## config.mk

```make
export PLATFORM = ihp-sg13g2
export DESIGN_NAME = bit_serializer
export DESIGN_NICKNAME = d
export VERILOG_FILES = /design/src/rtl/bit_serializer.sv
export SDC_FILE = /design/constraint.sdc
export NUM_CORES = 1
export LEC_CHECK = 0
export ABC_CLOCK_PERIOD_IN_PS = 900
export BUFFER_PORTS_ARGS = -buffer_cell sg13g2_buf_2
export CAP_MARGIN = 20
export CORE_MARGIN = 24
export CORE_UTILIZATION = 34
export DETAILED_ROUTE_END_ITERATION = 10
export PLACE_DENSITY = 0.59
export SLEW_MARGIN = 40
export SYNTH_ARGS = -nofsm -noshare
export SYNTH_HDL_FRONTEND = slang
export SYNTH_SLANG_ARGS = --single-unit
```

## constraint.sdc

```tcl
create_clock -name clk -period 0.9 [get_ports clk]
set_input_delay 0.18 -clock clk [delete_from_list [all_inputs] [get_ports clk]]
set_output_delay 0.18 -clock clk [all_outputs]
set_load 0.02 [all_outputs]
```

## src/rtl/bit_serializer.sv

```systemverilog
// bit_serializer: parallel-to-serial front end for the bit-stream pattern detectors.
// Accepts WIDTH-bit words on a valid/ready handshake and emits them MSB first, one bit
// per clock, with ser_valid marking real data bits. Back-to-back words stream gap-free.
// Optional feature: define BIT_SERIALIZER_PARITY_EN to append an even-parity bit to
// every frame (frame becomes WIDTH+1 bits).
module bit_serializer #(
  parameter int unsigned WIDTH      = 8,
  parameter logic        IDLE_LEVEL = 1'b0
) (
  input  logic             clk,
  input  logic             reset,
  input  logic [WIDTH-1:0] in_data,
  input  logic             in_valid,
  output logic             in_ready,
  output logic             ser_out,
  output logic             ser_valid,
  output logic             busy
);

  localparam int unsigned CntW = $clog2(WIDTH);

  typedef enum logic [1:0] {
    StIdle  = 2'd0,
`ifdef BIT_SERIALIZER_PARITY_EN
    StShift = 2'd1,
    StParity = 2'd2
`else
    StShift = 2'd1
`endif
  } state_e;

  state_e            state_q, state_d;
  logic [WIDTH-1:0]  shreg_q, shreg_d;
  logic [CntW-1:0]   cnt_q, cnt_d;
  logic              last_beat;
  logic              accept;
`ifdef BIT_SERIALIZER_PARITY_EN
  logic              par_q, par_d;
`endif

  assign last_beat = (cnt_q == CntW'(WIDTH - 1));
  assign accept    = in_valid & in_ready;

  // Ready decode: depends only on registered state and reset, never on in_valid.
  always_comb begin
    in_ready = 1'b0;
    if (!reset) begin
      unique case (state_q)
        StIdle:   in_ready = 1'b1;
`ifdef BIT_SERIALIZER_PARITY_EN
        StShift:  in_ready = 1'b0;
        StParity: in_ready = 1'b1;
`else
        // Last data beat doubles as the accept slot so frames abut.
        StShift:  in_ready = last_beat;
`endif
        default:  in_ready = 1'b0;
      endcase
    end
  end

  // Next-state, datapath update and serial output decode.
  always_comb begin
    state_d   = state_q;
    shreg_d   = shreg_q;
    cnt_d     = cnt_q;
`ifdef BIT_SERIALIZER_PARITY_EN
    par_d     = par_q;
`endif
    ser_out   = IDLE_LEVEL;
    ser_valid = 1'b0;
    busy      = (state_q != StIdle);

    unique case (state_q)
      StIdle: begin
        if (accept) begin
          state_d = StShift;
          shreg_d = in_data;
          cnt_d   = '0;
`ifdef BIT_SERIALIZER_PARITY_EN
          par_d   = ^in_data;
`endif
        end
      end
      StShift: begin
        ser_valid = 1'b1;
        ser_out   = shreg_q[WIDTH-1];
        shreg_d   = shreg_q << 1;
        cnt_d     = cnt_q + CntW'(1);
        if (last_beat) begin
          // Clear rather than increment so cnt never reaches WIDTH.
          cnt_d = '0;
`ifdef BIT_SERIALIZER_PARITY_EN
          state_d = StParity;
`else
          if (accept) begin
            shreg_d = in_data;
          end else begin
            state_d = StIdle;
          end
`endif
        end
      end
`ifdef BIT_SERIALIZER_PARITY_EN
      StParity: begin
        ser_valid = 1'b1;
        ser_out   = par_q;
        if (accept) begin
          state_d = StShift;
          shreg_d = in_data;
          cnt_d   = '0;
          par_d   = ^in_data;
        end else begin
          state_d = StIdle;
        end
      end
`endif
      default: begin
        state_d = StIdle;
      end
    endcase
  end

  // State registers with synchronous active-high reset; reset beats any accept.
  always_ff @(posedge clk) begin
    if (reset) begin
      state_q <= StIdle;
      shreg_q <= '0;
      cnt_q   <= '0;
`ifdef BIT_SERIALIZER_PARITY_EN
      par_q   <= 1'b0;
`endif
    end else begin
      state_q <= state_d;
      shreg_q <= shreg_d;
      cnt_q   <= cnt_d;
`ifdef BIT_SERIALIZER_PARITY_EN
      par_q   <= par_d;
`endif
    end
  end

endmodule

```

# After elaboration in Yosys (flattened, before gate mapping)

Cells that the tools add are included.

Multiplexer cells: 15
Magnitude comparators: 0
Div/mod/pow operators: 0
Reductions and logical operators: 5
Eq/ne operators: 5
$add $sub $neg: 1
Multiply operators: 0
Bitwise gates (word level): 1
Shift-type cells: 0

Operator list:

| kind                  | count |
|---|---|
| $mux W8               | 3 |
| $pmux W8 S2           | 1 |
| $mux W2               | 3 |
| $mux W3               | 2 |
| $ne A2 B2 Y1 const B  | 3 |
| $pmux W3 S2           | 1 |
| $pmux W2 S2           | 1 |
| $reduce_bool A2 Y1    | 2 |
| $add A3 B1 Y3 const B | 1 |
| $eq A3 B3 Y1 const B  | 1 |
| $mux W1               | 3 |
| $reduce_and A3 Y1     | 1 |
| $eq A2 B1 Y1 const B  | 1 |
| $logic_not A2 Y1      | 1 |
| $pmux W1 S2           | 1 |
| $reduce_and A2 Y1     | 1 |
| $and A1 B1 Y1         | 1 |

Output and inout port bits: 4
Register bits: 13
Memories: 0
Logic and storage cells: 30
Input bits: 11
ROM bits: 0
Latch bits: 0
Memory bits (writable): 0

# Longest topological paths before layout

Depth in word-level cells: 7
Depth in mapped cells: 6
Gate-level depth less buffers: 4

# Worst setup path before layout

No wires, ideal clock.

Path kind: register -> register
Start point: reg state_q[0]
End point: reg shreg_q[4]
Setup slack: 0.066 ns
Path buffers: 2
Period minus slack after synthesis: 0.834 ns
Required time: 0.761 ns
Cell stages (with the launch flop): 6
Arrival time: 0.695 ns
Cells stage by stage: dfrbpq_1 buf_8 a21o_1 buf_8 nor2_2 nor4_1

Word-level cells in the longest chain between the ends: 7
Elaborated cells between the ends (all ways): 11
Those cells by class: eq/ne (2); mux (5); bitwise (1); reduce/logical (3)

Ends and longest elaborated chain:

| element                                                 | RTL line | RTL |
|---|---|---|
| start, declared                                         | 32       | `state_e state_q, state_d;` |
| start signal, assigned                                  | 127      | `state_q <= StIdle;` |
| start signal, assigned                                  | 134      | `state_q <= state_d;` |
| $eq A2 B1 Y1 / $logic_not A2 Y1 (equally long branches) | 48, 74   |  |
| $pmux W1 S2                                             | 48       | `unique case (state_q)` |
| $mux W1                                                 | 47       | `if (!reset) begin` |
| $and A1 B1 Y1                                           | 42       | `assign accept = in_valid & in_ready;` |
| $mux W8                                                 | 96       | `if (accept) begin` |
| $mux W8                                                 | 90       | `if (last_beat) begin` |
| $pmux W8 S2                                             | 74       | `unique case (state_q)` |
| end signal, assigned                                    | 135      | `shreg_q <= shreg_d;` |
| end, declared                                           | 33       | `logic [WIDTH-1:0] shreg_q, shreg_d;` |

Parallel ways exist; a longest one is shown, timed or not.
A chain may end at the register's enable or synchronous reset.

# Worst setup path after layout

Start point: reg cnt_q[1]
End point: out in_ready

Word-level cells in the longest chain between the ends: 3

Ends and longest elaborated chain:

| element                | RTL line | RTL |
|---|---|---|
| start, declared        | 34       | `logic [CntW-1:0] cnt_q, cnt_d;` |
| start signal, assigned | 136      | `cnt_q <= cnt_d;` |
| $eq A3 B3 Y1           | 41       | `assign last_beat = (cnt_q == CntW'(WIDTH - 1));` |
| $pmux W1 S2            | 48       |  |
| $mux W1                | 47       |  |
| end, declared          | 14       | `output logic in_ready,` |

Every way passes these cells.

==> impl_summary.md <==
Status
The flow ran to the end, and the final reports show no timing, DRC or antenna violations.

Finish
The post-layout instance count excluding filler cells is roughly 120. The area added between synthesis and finish is 22.1%. The count of filler cells inserted in the layout is 225. The fraction of final layout cells with drive strength greater than 1 is approximately 32%. The count of antenna diodes in the layout is 0. For this run, the share of the core covered by cells in the final layout is a little under half. The number of nets in the layout is around 130.

Power and ir drop
Combinational cells account for 14.5% of the total power. Across the VDD grid, the largest voltage drop is between 3 and 4 mV. The portion of total power attributed to the clock network is approximately 16%. The switching share of power is a little under a fifth. Of the total power, registers draw 70.1%. The leakage power summed over all cells is around 0.12 uW. In this run the power density over the cells is 670 nW/um^2.

The analysis attributes to net switching a power of roughly 200 uW. The internal portion of the total power is ~900 uW.

Timing
The slew of the pin with the lowest slew margin is ~0.16 ns. After layout, the worst path uses between 90 and 100% of the clock period. After layout, the minimum clock period comes to between 0.8 and 0.9 ns. The clock skew is about 0.0020 ns. The max-slew headroom at the worst pin is between 90% and 100%.

The hold violation count in the final report is 0. The final number of setup-violating endpoints is 0. Derived from the worst setup path, the maximum achievable clock frequency is 1160 MHz. The total negative slack for setup checks is 0 ns. The number of max-fanout violations in the final report came to 0. The number of slew-limit violations in the final report came to 0.

Setup repair after global routing could not meet its margin everywhere.

Synthesis
Synthesis handed over a netlist of 79 instances. Summed over its instances, the top area cell type makes up between 40% and 50% of the synthesized netlist area. The number of distinct library cell variants in the gate-level netlist after synthesis is 21. The share of synthesized area occupied by flip-flops and latches is 43.8%.

The number of storage elements in the synthesis netlist is 12. By area the synthesized netlist is led by sg13g2_dfrbpq_1, sg13g2_mux2_1, sg13g2_nor2_1. Each instance of the synthesized netlist takes up on average 17.0 um^2. The dominant cell type by area after synthesis is sg13g2_dfrbpq_1. For this run, the number of Yosys warnings is 1.

The combined area of all synthesized cells is roughly 1300 um^2.

Floorplan
The height of the die is approximately 110 um. The die covers 12300 um^2. Once the floorplan was initialized, standard cells occupied between 30 and 40% of the core.

In this run the count of I/O pins placed on the die edge is 15. The cell row count is 15. The count of inserted tapcells is 0. The core box area is about 3500 um^2.

The die extent in x is 111 um.

CTS
The later pin in the worst-skew pair is clocked with a latency of between 0.15 and 0.2 ns. The clock passes through at most 2 buffers. In this run the number of H-tree levels came out at 1.

The number of hold buffers added after cts is 0. The clock buffer count from CTS is 3. The clock tree from TritonCTS is built. The root buffer selected by CTS is sg13g2_buf_2. For this design, the sink count on the clock tree is 12. The clock-pin slew of the registers on the worst-case setup and hold paths is about 0.07 ns.

Detailed routing
The routed design uses 1010 um of Metal3 wire. Dividing the detail-routed wire length by the instance count gives 19.4 um. The detailed router finished its first iteration with 30 violations. Summing over every cut layer, the via total after detailed routing is 596.

The routed length on Metal2 is between 1000 and 1500 um. The number of iterations in the first detailed-routing pass is 4. The via-per-instance ratio is slightly above 5. The routed length on Metal4 is about 74 um. Summed over all layers, the routed wires come to ~2200 um. The DRC violation count after routing is 0.

The detail route stage leaves a number of antenna-violating nets equal to 0.

Critical path
STA classifies the critical path startpoint as a flip-flop. The startpoint-to-endpoint class of the critical path is reg2out. The critical path arrival is around 0.7 ns. The type of destination of the critical path is a primary output. At the worst endpoint, the required time is slightly above 0.7 ns. The highest-delay cell along the critical path is sg13g2_dfrbpq_1. The largest fanout on the critical path is 2.

The signal on the critical path passes through nand3_1 > a21oi_1 > buf_2. The largest single stage delay on the critical path is about 0.2 ns.

Flow run
Across the run, the number of max-cap violations was 0.

Global routing
The number of antenna violations at the first check in global routing came to 0. For this run, the total global-route usage over all layers was measured as 2.58%. The first global-routing pass estimated between 3000 and 4000 um of wire. The total overflow left after global routing is 0. The via count of the first global-routing pass is around 600. The maximum number of pins on one net before global-route repair is 9.

Placed design
The HPWL reported at the end of detailed placement is between 1500 and 2000 um. The routability congestion estimate is between 0.4 and 0.5. The placed cell count is between 100 and 150. Buffers placed on the I/O ports in this run total 14.

Min path
The worst hold-check path type is in2reg.
## power by group through the flow
stage               clock, uW  combinational, uW  sequential (uW)
finish                    170                159              768
global route              200                175              769
global placement            0                150              780
CTS                       181                153              767
detailed placement          0                151              780
floorplan                   0                117              780
## synthesized netlist by cell type
master / number
sg13g2_a21o_1: 2
sg13g2_a21oi_1: 6
sg13g2_and2_1: 1
sg13g2_buf_1: 2
sg13g2_buf_8: 4
sg13g2_dfrbpq_1: 12
sg13g2_inv_1: 1
sg13g2_inv_2: 1
sg13g2_mux2_1: 7
sg13g2_nand2_1: 5
sg13g2_nand2_2: 1
sg13g2_nand2b_1: 1
sg13g2_nand3_1: 4
sg13g2_nor2_1: 14
sg13g2_nor2_2: 7
sg13g2_nor4_1: 5
sg13g2_nor4_2: 2
sg13g2_or2_2: 1
sg13g2_tiehi: 1
sg13g2_xnor2_1: 1
sg13g2_xor2_1: 1
## state kept, by name, summed over array words and instances (netlist names)
name     count
state_q      1
shreg_q      8
cnt_q        3
## layer usage
| metal | global-route usage, % | vias up | share of wire (%) |
|---|---|---|---|
| Metal1 | - | 334 | - |
| Metal2 | 6.11 | 243 | 52 |
| Metal3 | 4.40 | 19 | 45 |
| Metal4 | 0 | 0 | 3.3 |
| Metal5 | 0 | - | 0 |
## logic make-up after synthesis
group	synth area share, %
AOI/OAI and AO/OA	5.95
xor gates and xnor gates	2.17
buffers and inverters	9.07
DFF	43.8
muxes	9.47
other	0.541
and+or+nand+nor	29.0
## layout by cell type, fill, tap and decap left out, drive strengths merged
master and count:
nand3 4, inv 2, buf 31, nor4 7
xor2 1, mux2 7, nor2 21, a21oi 6
nand2b 1, xnor2 1, dfrbpq 12, a21o 2
or2 1, tiehi 12, nand2 6, and2 1
## critical path, delay by kind of cell (launching register included)
kind	cells	cell delay (ns)
DFF	1	0.20
and+or+nand+nor	1	0.10
buffers and inverters	1	0.12
AOI/OAI and AO/OA	1	0.10
## stage by stage
step	setup slack [ns]	hold WS, ns	area (um^2)	power (uW)
after global placement	0.0346	0.310	1540	930
after floorplan	0.0661	0.241	1420	896
after global routing	-0.0454	0.176	1640	1140
final	0.0354	0.187	1640	1100
after CTS	0.0170	0.174	1590	1100
after detailed placement	0.0208	0.315	1540	932
## path summary, 6_finish.rpt
| check | from | end | slack [ns] | cells after the start |
|---|---|---|---|---|
| setup / recovery | cnt_q[1] | in_ready | 0.04 | 3 |
| hold / removal | reset | shreg_q[1] | 0.19 | 2 |
| setup reg to reg | cnt_q[1] | shreg_q[5] | 0.05 | 6 |
| hold reg to reg | shreg_q[2] | shreg_q[3] | 0.33 | 2 |
## layout make-up
cell class	count	area, um^2	area share [%]
Clock buffer	3	27.2	1.66
Inverter	2	12.7	0.776
Multi-Input combinational cell	58	650	39.7
Sequential cell	12	590	36.0
Tie cell	12	87.1	5.32
Timing Repair Buffer	28	270	16.5
## timing repair
action / 4_1_cts / 5_1_grt
gates cloned: 0 / 0
pin swaps: 1 / 2
resized for setup: 2 / 6
setup endpoints to repair: 2 / 10
setup buffers: 1 / 1
(Power assumes the default switching activity.)
